[src/rtl/evt_aer_pkg.sv]
// Shared definitions for the AER event packetizer: word-width derivation,
// event type codes and the arbitration FSM state encoding.
package evt_aer_pkg;

  localparam logic [1:0] EVT_PIX     = 2'b01;
  localparam logic [1:0] EVT_PIX_REL = 2'b11;
  localparam logic [1:0] EVT_TH      = 2'b10;

  typedef enum logic [1:0] {
    ST_RUN       = 2'd0,
    ST_HOLD      = 2'd1,
    ST_MARK      = 2'd2,
    ST_MARK_HOLD = 2'd3
  } evt_state_e;

  function automatic int evt_width(input int grp_add, input int lvl0_add, input int ts_w);
    return 2 + ts_w + 2 * (grp_add + lvl0_add) + 1;
  endfunction

endpackage

[src/rtl/evt_sync_fifo.sv]
// First-word-fall-through synchronous FIFO; extra pointer MSB separates full
// from empty. Head data reads as zero while empty.
module evt_sync_fifo #(
  parameter int DEPTH = 8,
  parameter int WIDTH = 21
) (
  input  logic             clk_i,
  input  logic             reset_i,
  input  logic             i_wr_en,
  input  logic [WIDTH-1:0] i_wr_data,
  input  logic             i_rd_en,
  output logic [WIDTH-1:0] o_rd_data,
  output logic             o_empty,
  output logic             o_full
);

  localparam int AW = $clog2(DEPTH);
  localparam logic [AW:0] PTR_ONE = (AW + 1)'(1);

  logic [WIDTH-1:0] r_mem [DEPTH];
  logic [AW:0]      r_wr_ptr;
  logic [AW:0]      r_rd_ptr;
  logic             w_push;
  logic             w_pop;

  assign o_empty   = (r_wr_ptr == r_rd_ptr);
  assign o_full    = (r_wr_ptr[AW] != r_rd_ptr[AW]) && (r_wr_ptr[AW-1:0] == r_rd_ptr[AW-1:0]);
  assign w_push    = i_wr_en & ~o_full;
  assign w_pop     = i_rd_en & ~o_empty;
  assign o_rd_data = o_empty ? '0 : r_mem[r_rd_ptr[AW-1:0]];

  always_ff @(posedge clk_i or posedge reset_i) begin
    if (reset_i) begin
      r_wr_ptr <= '0;
      r_rd_ptr <= '0;
    end else begin
      if (w_push) r_wr_ptr <= r_wr_ptr + PTR_ONE;
      if (w_pop)  r_rd_ptr <= r_rd_ptr + PTR_ONE;
    end
  end

  // Storage is not reset; the empty-gated read keeps stale words invisible.
  always_ff @(posedge clk_i) begin
    if (w_push) r_mem[r_wr_ptr[AW-1:0]] <= i_wr_data;
  end

endmodule

[src/rtl/evt_aer_packetizer.sv]
// Timestamps granted pixel events, formats AER words, inserts time-high markers
// on timestamp wrap and buffers everything in a FWFT FIFO toward readout.
module evt_aer_packetizer
  import evt_aer_pkg::*;
#(
  parameter int Lvl0_ADD = 2,
  parameter int GRP_ADD  = 2,
  parameter int TS_W     = 10,
  parameter int EPOCH_W  = 8,
  parameter int DEPTH    = 8,
  localparam int EVT_W   = evt_width(GRP_ADD, Lvl0_ADD, TS_W)
) (
  input  logic                clk_i,
  input  logic                reset_i,
  input  logic                evt_valid_i,
  input  logic [GRP_ADD-1:0]  grp_x_i,
  input  logic [GRP_ADD-1:0]  grp_y_i,
  input  logic [Lvl0_ADD-1:0] x_add_i,
  input  logic [Lvl0_ADD-1:0] y_add_i,
  input  logic                polarity_i,
  input  logic                grp_release_i,
  output logic                stall_o,
  output logic [EVT_W-1:0]    evt_data_o,
  output logic                evt_valid_o,
  input  logic                evt_ready_i,
  output logic                fifo_full_o,
  output logic [7:0]          drop_cnt_o
);

  localparam int EXT_W = EVT_W - 2;
  localparam logic [TS_W-1:0]    TS_MAX    = '1;
  localparam logic [TS_W-1:0]    TS_ONE    = TS_W'(1);
  localparam logic [EPOCH_W-1:0] EPOCH_ONE = EPOCH_W'(1);

  logic [TS_W-1:0]    r_ts;
  logic [EPOCH_W-1:0] r_epoch;
  evt_state_e         r_state;
  logic               r_stall;
  logic [EVT_W-1:0]   r_hold_word;
  logic [7:0]         r_drop_cnt;

  logic               w_wrap, w_hold_v, w_mark_req, w_in_ok, w_full, w_empty;
  logic               w_wr_en, w_mark_nxt, w_hold_nxt, w_capture, w_drop_hold, w_drop_in;
  logic [EPOCH_W-1:0] w_epoch_nxt;
  logic [EVT_W-1:0]   w_pix_word, w_mark_word, w_wr_data;
  logic [1:0]         w_drop_n;
  logic [8:0]         w_drop_sum;
  evt_state_e         w_state_nxt;

  assign w_wrap      = (r_ts == TS_MAX);
  assign w_epoch_nxt = w_wrap ? (r_epoch + EPOCH_ONE) : r_epoch;
  assign w_pix_word  = {(grp_release_i ? EVT_PIX_REL : EVT_PIX), r_ts,
                        grp_x_i, x_add_i, grp_y_i, y_add_i, polarity_i};
  assign w_mark_word = {EVT_TH, EXT_W'(w_epoch_nxt)};
  assign w_hold_v    = (r_state == ST_HOLD) || (r_state == ST_MARK_HOLD);
  assign w_mark_req  = (r_state == ST_MARK) || (r_state == ST_MARK_HOLD) || w_wrap;
  assign w_in_ok     = evt_valid_i & ~r_stall;
  assign w_drop_n    = {1'b0, w_drop_hold} + {1'b0, w_drop_in};
  assign w_drop_sum  = {1'b0, r_drop_cnt} + {7'b0, w_drop_n};

  // Single write port: marker beats held pixel beats incoming pixel.
  always_comb begin
    w_wr_en     = 1'b0;
    w_wr_data   = '0;
    w_mark_nxt  = 1'b0;
    w_hold_nxt  = w_hold_v;
    w_capture   = 1'b0;
    w_drop_hold = 1'b0;
    w_drop_in   = evt_valid_i & r_stall;
    if (w_mark_req) begin
      if (!w_full) begin
        w_wr_en   = 1'b1;
        w_wr_data = w_mark_word;
      end else begin
        w_mark_nxt = 1'b1;
      end
      if (w_in_ok) begin
        w_capture  = 1'b1;
        w_hold_nxt = 1'b1;
      end else begin
        w_hold_nxt = w_hold_v;
      end
    end else if (w_hold_v) begin
      w_hold_nxt = 1'b0;
      if (!w_full) begin
        w_wr_en   = 1'b1;
        w_wr_data = r_hold_word;
      end else begin
        w_drop_hold = 1'b1;
      end
    end else if (w_in_ok) begin
      if (!w_full) begin
        w_wr_en   = 1'b1;
        w_wr_data = w_pix_word;
      end else begin
        w_drop_in = 1'b1;
      end
    end else begin
      w_wr_en = 1'b0;
    end
    case ({w_mark_nxt, w_hold_nxt})
      2'b00:   w_state_nxt = ST_RUN;
      2'b01:   w_state_nxt = ST_HOLD;
      2'b10:   w_state_nxt = ST_MARK;
      2'b11:   w_state_nxt = ST_MARK_HOLD;
      default: w_state_nxt = ST_RUN;
    endcase
  end

  always_ff @(posedge clk_i or posedge reset_i) begin
    if (reset_i) begin
      r_state     <= ST_RUN;
      r_stall     <= 1'b0;
      r_hold_word <= '0;
    end else begin
      r_state <= w_state_nxt;
      r_stall <= w_mark_nxt | w_hold_nxt;
      if (w_capture) r_hold_word <= w_pix_word;
    end
  end

  always_ff @(posedge clk_i or posedge reset_i) begin
    if (reset_i) begin
      r_ts       <= '0;
      r_epoch    <= '0;
      r_drop_cnt <= '0;
    end else begin
      r_ts       <= r_ts + TS_ONE;
      r_epoch    <= w_epoch_nxt;
      r_drop_cnt <= w_drop_sum[8] ? 8'hFF : w_drop_sum[7:0];
    end
  end

  evt_sync_fifo #(.DEPTH(DEPTH), .WIDTH(EVT_W)) u_fifo (
    .clk_i     (clk_i),
    .reset_i   (reset_i),
    .i_wr_en   (w_wr_en),
    .i_wr_data (w_wr_data),
    .i_rd_en   (evt_ready_i),
    .o_rd_data (evt_data_o),
    .o_empty   (w_empty),
    .o_full    (w_full)
  );

  assign stall_o     = r_stall;
  assign evt_valid_o = ~w_empty;
  assign fifo_full_o = w_full;
  assign drop_cnt_o  = r_drop_cnt;

endmodule

[config.mk]
export PLATFORM = asap7
export DESIGN_NAME = evt_aer_packetizer
export DESIGN_NICKNAME = d
export VERILOG_FILES = /design/src/rtl/evt_aer_pkg.sv /design/src/rtl/evt_sync_fifo.sv /design/src/rtl/evt_aer_packetizer.sv
export SDC_FILE = /design/constraint.sdc
export NUM_CORES = 1
export LEC_CHECK = 0
export ABC_AREA = 0
export BUFFER_PORTS_ARGS = -buffer_cell BUFx4_ASAP7_75t_R
export CORE_MARGIN = 1
export CORE_UTILIZATION = 25
export CORNER = WC
export CTS_BUF_LIST = BUFx8_ASAP7_75t_R
export CTS_CLUSTER_DIAMETER = 50
export CTS_CLUSTER_SIZE = 25
export DETAILED_ROUTE_END_ITERATION = 10
export GPL_TIMING_DRIVEN = 0
export SLEW_MARGIN = 10
export SYNTH_ARGS = -nofsm -noshare
export SYNTH_HDL_FRONTEND = slang
export SYNTH_SLANG_ARGS = --single-unit
[constraint.sdc]
# times in ps, capacitances in fF
create_clock -name clk_i -period 795 [get_ports clk_i]
set_clock_uncertainty 10 [all_clocks]
set_input_delay 79.5 -clock clk_i [delete_from_list [all_inputs] [get_ports clk_i]]
set_output_delay 79.5 -clock clk_i [all_outputs]
set_load 0.5 [all_outputs]
==> results of run 1 <==
[metal layers]
layer  up-vias  global-route usage, %  share of wire, %
M1        4322                      -                 -
M2        6455                   14.5                43
M3         501                   12.2                49
M4          47                  0.845               6.2
M5           0                  0.631               1.5
M6           0                      0                 0
M7           -                      0                 0
[cell type report]
type / instances / area [um2]
flip-flops and latches: 226 / 71.0
well taps: 236 / 6.88
clock buffers: 14 / 2.45
tie cells: 58 / 2.54
plain buffers: 109 / 8.57
inverters: 113 / 5.02
clock inverters: 5 / 0.729
fillers: 2888 / 464
multi-input cells: 771 / 77.8
repair buffers: 66 / 6.59
[power by group through the flow]
stage                     Clock, mW  Sequential, mW  Combinational, mW
final                         0.136           0.484              0.754
after global placement            0           0.498              0.746
after CTS                     0.137           0.485              0.757
after detailed placement          0           0.498              0.750
after floorplan                   0           0.492              0.594
after global routing          0.145           0.490              0.793
[cells in the mapped netlist, types with 36 or more instances]
library cell	n
DFFHQNx1	168
AO21x1	164
INVx1	112
NAND2x1	104
OA21x2	104
BUFx2	94
OA211x2	84
NOR2x1	60
DFFASRHQNx1	58
OR3x1	48
AND2x2	38
AOI21x1	36
[final timing paths]
check	end	slack, ps	cells after the start
max in group asynchronous	r_state[1]$_DFF_PP0_	610	6
hold reg to reg	u_fifo.r_mem[7][20]$_DFFE_PP_	68	1
setup reg to reg	drop_cnt_o[4]$_DFF_PP0_	23	14
min in group asynchronous	drop_cnt_o[6]$_DFF_PP0_	28	4
hold / removal	u_fifo.r_rd_ptr[0]$_DFFE_PP0P_	22	4
setup / recovery	drop_cnt_o[4]$_DFF_PP0_	23	14
[critical path, cell delays in order (launching register included)]
cell	delay, ps
DFFASRHQNx1	92
BUFx3	47
XOR2x1	45
OR4x1	63
BUFx3	44
INVx4	25
BUFx6f	36
AND3x1	40
OA21x2	39
FAx1	37
OR4x1	71
OR3x1	59
OR2x2	51
NOR2x1	36
OR2x2	43
[logic make-up (layout without fill, tap and decap cells)]
group / count (synthesis) / in the layout
compound gates: 441 / 441
buf+inv: 222 / 307
simple gates: 302 / 302
other cells: 1 / 58
xor+xnor: 27 / 27
flops: 226 / 226
fa+ha+maj: 1 / 1
[repair_timing]
item                                   CTS  global route
pin swaps                                2             1
gates resized for setup                  0             0
setup buffers                           10             4
endpoints found under the hold margin   16             8
setup endpoints to repair                5             5
hold buffers                             2             1
[sequential cells by signal, summed over array words and instances, names as in the netlist]
| signal | flops |
|---|---|
| u_fifo.r_mem | 168 |
| r_hold_word | 21 |
| r_ts | 10 |
| drop_cnt_o | 8 |
| r_epoch | 8 |
| u_fifo.r_rd_ptr | 4 |
| u_fifo.r_wr_ptr | 4 |
| r_state | 2 |
| stall_o | 1 |
[stage by stage]
step	setup TNS, ps	area (um2)	power, mW	worst slack, ps
finish	0	182	1.37	22.8
global route	0	182	1.43	4.80
CTS	0	181	1.38	6.57
detailed placement	-151	177	1.25	-34.3
global placement	-103	176	1.24	-25.2
floorplan	0	165	1.09	45.1
==> results.toml, run 1 <==
[floorplan]
die_h_um = 27.5
coreArea_um2 = 646
start_util_pct = 25.2
dieWidth_um = 27.5
num_rows = 94
die-area_um2 = 755
ios = 46

[clock_tree]
clockBufferDepth = 3
cts_buffers = 13
h-tree-depth = 1
clk_pin_slew_ps = 42
clk_latency_ps = 115
cts-root-buf = "BUFx8"
tritoncts = "done"
cts_sinks = 226

[drt]
m2Wirelength_um = 1610
ant_nets = 0
drc_errors = 0
dr_wl_m4_um = 231
dr.pass1.iters = 4
routedWlPerCell_um = 2.35
drtIter0Drc = 268
avgViaCountPerCell = 7.09
m3_length_um = 1860
vias = 11300
routed_wl_um = 3760

[finish]
fin_nets = 1373
final_util_pct = 28.1
fin_cells = 1598
num_antenna_cells = 0
area_growth_pct = 11.8
drive_gt1_share_pct = 34.4
mostFrequentLayoutCell = "DFFHQNx1"
final_cell_mix = "DFFHQNx1 (168), AO21x1 (164), INVx1 (115)"

[worst_setup_path]
cp_data_arrival_time_ps = 849
critPathLaunchType = "register"
worstPathMaxFanout = 10
timing.rr.start = "u_fifo.r_rd_ptr[1]$_DFFE_PP0P_"
cp-startpoint = "u_fifo.r_rd_ptr[1]$_DFFE_PP0P_"
crit_path_end_kind = "register"
path_class = "register to register"
required_ps = 872

[synthesis]
synth-compound-area-share_pct = 28.6
netlist-cell-type-count = 37
ys_ff_latch = 226
synth_area_um2 = 162
synth-simple-area-share_pct = 16.5
yosysTopAreaCell = "DFFHQNx1"
synthArstFlopShare_pct = 25.7
ys_seq_area_share_pct = 43.7
synthFlopType = "DFFHQNx1"
synth_top_area_share_pct = 30.2
syn_area_per_cell_um2 = 0.133
syn_inst = 1220
synth_xor_xnor_area_share_pct = 2.68
synthAdderAreaFrac_pct = 0.126
synth_area_leaders = "DFFHQNx1 (30%), DFFASRHQNx1 (14%), AO21x1 (8.8%)"
synth_comb_area_leader = "compound AO/OA/AOI/OAI gates"
yosysWarnings = 1

[pwr]
p_sw_share_pct = 34.3
clkPwrFrac_pct = 9.9
power_frac_comb_pct = 54.9
power_frac_seq_pct = 35.2
p_leak_nw = 1990
p_int_mw = 0.900
power.density_nw_per_um2 = 7570
switching_power_mw = 0.472
vdd_ir_drop_max_mv = 1.90

[global_routing]
grt_overflow_total = 0
grt_first_pass_wirelength_um = 5690
grt_max_degree = 27
grt.total_usage_pct = 5.82
grt_pass1_vias = 10200

[timing]
worstMarginPinSlew_ps = 224
fmax_mhz = 1290
slew_headroom_pct = 29.9
hold_viol_final = 0
rsz0062_at_grt = "no"
fin_crit_ps = 772
setup_violations = 0
fin_crit_sh_pct = 97.1
fin_hold_ws_ps = 21.9
finalMaxSlewViolations = 0

[min_path]
min_path_type = "input port to register"
hold_start = "evt_ready_i"

[place]
gp_congestion = 0.564
hpwl_um = 2820
io_buffers = 45
post-place-cells = 1560

[outcome]
status = "completed"

[run]
maxCapViolations = 0
No activity file was read; power rests on OpenSTA's default activity.
==> run 2, diff against run 1 <==
Settings changed: CORE_MARGIN 1 to 1.5.
==> results.toml, run 2 (synthesized netlist as in run 1, its figures left out) <==
[worst_setup_path]
crit_path_end_kind = "register"
required_ps = 871
cp_data_arrival_time_ps = 845
path_class = "register to register"
critPathLaunchType = "register"
worstPathMaxFanout = 10

[drt]
avgViaCountPerCell = 7.16
dr.pass1.iters = 3
routed_wl_um = 3820
ant_nets = 0
routedWlPerCell_um = 2.40
drtIter0Drc = 197
vias = 11400
drc_errors = 0

[run]
maxCapViolations = 0

[finish]
area_growth_pct = 11.6
num_antenna_cells = 0
final_area_um2 = 181
fillers = 2873
fin_cells = 1592
fin_nets = 1370
drive_gt1_share_pct = 34.3
mostFrequentLayoutCell = "DFFHQNx1"
final_cell_mix = "DFFHQNx1 (168), AO21x1 (164), INVx1 (116)"
final_util_pct = 28.4
largest_register_ffs = 168

[floorplan]
die_h_um = 28.5
dieWidth_um = 28.5
die-area_um2 = 811
num_rows = 93
ios = 46
start_util_pct = 25.4
coreArea_um2 = 639

[timing]
fin_crit_ps = 768
setup_violations = 0
hold_viol_final = 0
fin_crit_sh_pct = 96.6
fmax_mhz = 1300
rsz0062_at_grt = "no"
finalMaxSlewViolations = 0
slew_headroom_pct = 25.8
worstMarginPinSlew_ps = 237

[pwr]
power.density_nw_per_um2 = 7580
vdd_ir_drop_max_mv = 2.01
p_leak_nw = 1990
power_mw = 1.37

[clock_tree]
cts_sinks = 226
cts-root-buf = "BUFx8"
h-tree-depth = 1
clk_latency_ps = 117
tritoncts = "done"
clockBufferDepth = 3
cts_buffers = 13
clk_pin_slew_ps = 43

[global_routing]
grt_max_degree = 27
grt_first_pass_wirelength_um = 5750
grt.total_usage_pct = 5.54
grt_overflow_total = 0
grt_pass1_vias = 10200

[place]
post-place-cells = 1557
hpwl_um = 2850
dpl_cell_area_um2 = 177
gp_congestion = 0.574
io_buffers = 45

[outcome]
status = "completed"

[min_path]
min_path_type = "input port to async pin"
[run 2: final cells by class]
type                            instances  area (um2)  area share, %
Timing Repair Buffer                   63        6.34           3.50
Tie cell                               58        2.54           1.40
Multi-Input combinational cell        771        77.9           43.0
Inverter                              113        5.02           2.77
Clock buffer                           13        2.27           1.26
Sequential cell                       226        71.0           39.2
Tap cell                              233        6.79           3.75
Clock inverter                          6       0.773          0.427
Buffer                                109        8.57           4.73
[run 2: final timing paths]
| path | depth (start not counted) | slack, ps | startpoint | end |
|---|---|---|---|---|
| worst max-delay path | 14 | 27 | u_fifo.r_rd_ptr[1]$_DFFE_PP0P_ | drop_cnt_o[1]$_DFF_PP0_ |
| worst min-delay path | 3 | 6 | reset_i | drop_cnt_o[4]$_DFF_PP0_ |
| worst max register to register | 14 | 27 | u_fifo.r_rd_ptr[1]$_DFFE_PP0P_ | drop_cnt_o[1]$_DFF_PP0_ |
| worst min register to register | 1 | 69 | u_fifo.r_mem[3][20]$_DFFE_PP_ | u_fifo.r_mem[3][20]$_DFFE_PP_ |
| max in group asynchronous | 5 | 635 | reset_i | r_hold_word[12]$_DFFE_PP0P_ |
| min in group clk_i | 4 | 25 | evt_ready_i | u_fifo.r_rd_ptr[0]$_DFFE_PP0P_ |
[run 2: per-stage QoR]
| step | setup TNS, ps | setup slack, ps | hold slack (ps) |
|---|---|---|---|
| after detailed placement | -162 | -36.5 | 68.5 |
| after global routing | 0 | 5.74 | 3.38 |
| after CTS | 0 | 8.52 | 4.73 |
| after floorplan | 0 | 45.1 | 65.8 |
| after global placement | -116 | -27.7 | 67.7 |
| final | 0 | 26.9 | 6.12 |
[run 2: layer usage]
metal | wire (um) | vias up | track usage, %
M7 | 0 | - | 0
M6 | 0 | 0 | 0
M5 | 72 | 0 | 0.647
M4 | 254 | 54 | 0.916
M3 | 1890 | 518 | 11.7
M2 | 1600 | 6507 | 13.4
M1 | - | 4316 | -
[run 2: what timing repair did]
action / in CTS / in global routing
setup buffers: 10 / 2
pin swaps: 1 / 1
hold buffers: 2 / 0
resized for setup: 0 / 1
hold endpoints to repair: 20 / 0
endpoints found under the setup margin: 5 / 5
[run 2: power breakdown]
part | switching [mW] | total, mW | internal [mW]
Sequential | 0.0546 | 0.484 | 0.429
Combinational | 0.334 | 0.756 | 0.421
Clock | 0.0856 | 0.133 | 0.0477
[run 2: worst max-delay path, stage by stage, from the launching register on]
cell         delay [ps]
DFFASRHQNx1          93
BUFx3                47
XOR2x1               44
OR4x1                60
BUFx3                44
INVx4                26
BUFx6f               38
AND3x1               42
OA21x2               40
FAx1                 33
OR4x1                76
OR3x1                61
OR2x2                54
NOR2x2               27
OR2x2                37
==> run 3, diff against run 2 <==
Clock period 795 ps to 720 ps, I/O delays scaled along.
==> results.toml, run 3 (synthesized netlist as in run 1, its figures left out) <==
[floorplan]
coreArea_um2 = 639
start_util_pct = 25.4
dieWidth_um = 28.5
die_h_um = 28.5
die-area_um2 = 811
ios = 46
num_rows = 93

[drt]
dr.pass1.iters = 4
routedWlPerCell_um = 2.38
drtIter0Drc = 234
vias = 11400
drc_errors = 0
ant_nets = 0
routed_wl_um = 3800
avgViaCountPerCell = 7.16

[place]
io_buffers = 45
hpwl_um = 2860
dpl_cell_area_um2 = 177
gp_congestion = 0.559

[clock_tree]
cts-root-buf = "BUFx8"
clk_latency_ps = 117
clockBufferDepth = 3
cts_sinks = 226
tritoncts = "done"
cts_buffers = 13
clk_pin_slew_ps = 45
h-tree-depth = 1

[global_routing]
grt_max_degree = 28
grt.total_usage_pct = 5.52
grt_first_pass_wirelength_um = 5720
grt_overflow_total = 0
grt_pass1_vias = 9994

[finish]
drive_gt1_share_pct = 34.5
final_area_um2 = 182
num_antenna_cells = 0
final_cell_mix = "DFFHQNx1 (168), AO21x1 (164), INVx1 (115)"
fin_nets = 1373
mostFrequentLayoutCell = "DFFHQNx1"
area_growth_pct = 11.9
final_util_pct = 28.4
largest_register_ffs = 168

[timing]
tns_ps = 0
fmax_mhz = 1410
rsz0062_at_grt = "no"
finalMaxSlewViolations = 0
setup_violations = 0
fin_hold_ws_ps = 11.9
hold_viol_final = 0
slew_headroom_pct = 30.2
fin_crit_ps = 709
fin_crit_sh_pct = 98.5
worstMarginPinSlew_ps = 223

[min_path]
min_path_type = "input port to register"

[pwr]
p_leak_nw = 2000
power.density_nw_per_um2 = 8360
power_mw = 1.52
vdd_ir_drop_max_mv = 2.68

[run]
maxCapViolations = 0

[worst_setup_path]
cp_data_arrival_time_ps = 786
critPathLaunchType = "register"
required_ps = 797
path_class = "register to register"
worstPathMaxFanout = 16
crit_path_end_kind = "register"

[outcome]
status = "completed"
run 3: cell count changes in the layout (fill, tap and decap cells not counted):
cell     previous run  this run
BUFx3               8         9
BUFx4f              3         2
INVx1             116       115
BUFx16f             0         2
BUFx6f              6         9
BUFx12f             2         0
run 3: path summary, 6_finish.rpt:
check / slack (ps) / endpoint / cells after the start / startpoint
min in group asynchronous: 18 / r_hold_word[6]$_DFFE_PP0P_ / 4 / reset_i
max in group asynchronous: 595 / r_ts[6]$_DFF_PP0_ / 5 / reset_i
setup reg to reg: 11 / drop_cnt_o[1]$_DFF_PP0_ / 13 / u_fifo.r_rd_ptr[0]$_DFFE_PP0P_
hold / removal: 12 / u_fifo.r_rd_ptr[0]$_DFFE_PP0P_ / 4 / evt_ready_i
hold reg to reg: 69 / u_fifo.r_mem[3][20]$_DFFE_PP_ / 1 / u_fifo.r_mem[3][20]$_DFFE_PP_
setup / recovery: 11 / drop_cnt_o[1]$_DFF_PP0_ / 13 / u_fifo.r_rd_ptr[0]$_DFFE_PP0P_
run 3: worst max-delay path, stage by stage (launching register included):
cell and delay (ps):
DFFASRHQNx1 100, BUFx6f 40, XOR2x1 40, OR4x1 68
BUFx6f 38, INVx4 33, AND3x1 46, OA21x2 40
FAx1 33, OR4x1 68, OR3x1 52, OR2x2 47
NOR2x2 25, OR2x2 35
run 3: timing repair:
| action | 4_1_cts | 5_1_grt |
|---|---|---|
| pin swaps | 3 | 0 |
| setup buffers | 16 | 0 |
| hold buffers | 3 | 0 |
| hold endpoints to repair | 7 | 0 |
| endpoints found under the setup margin | 9 | 11 |
| resized for setup | 3 | 1 |
run 3: area by class of cell:
class	instances	area, um2
tie	58	2.54
sequential	226	71.0
fill	2891	457
tap	233	6.79
buffer	107	8.63
multi-input combinational	771	77.9
clock inverter	5	0.729
timing repair buffer	68	6.81
clock buffer	13	2.27
inverter	113	5.02
run 3: layer usage:
layer	vias up	track usage (%)	wire length (um)
M3	537	11.3	1860
M2	6502	13.5	1590
M1	4322	-	-
M4	50	0.945	256
M6	0	0	0
M5	0	0.885	94
M7	-	0	0
run 3: power breakdown:
part	leakage, nW	total, mW	internal (mW)	switching, mW
logic	1310	0.837	0.467	0.369
clock network	51.4	0.146	0.0524	0.0940
registers	639	0.535	0.474	0.0604
run 3: per-stage QoR:
step           instances  setup WS (ps)
2_1_floorplan       1277          -3.29
3_3_place_gp        1555          -74.4
3_5_place_dp        1557          -82.5
4_1_cts             1594          0.989
5_1_grt             1594          0.210
6_report            1594           10.7
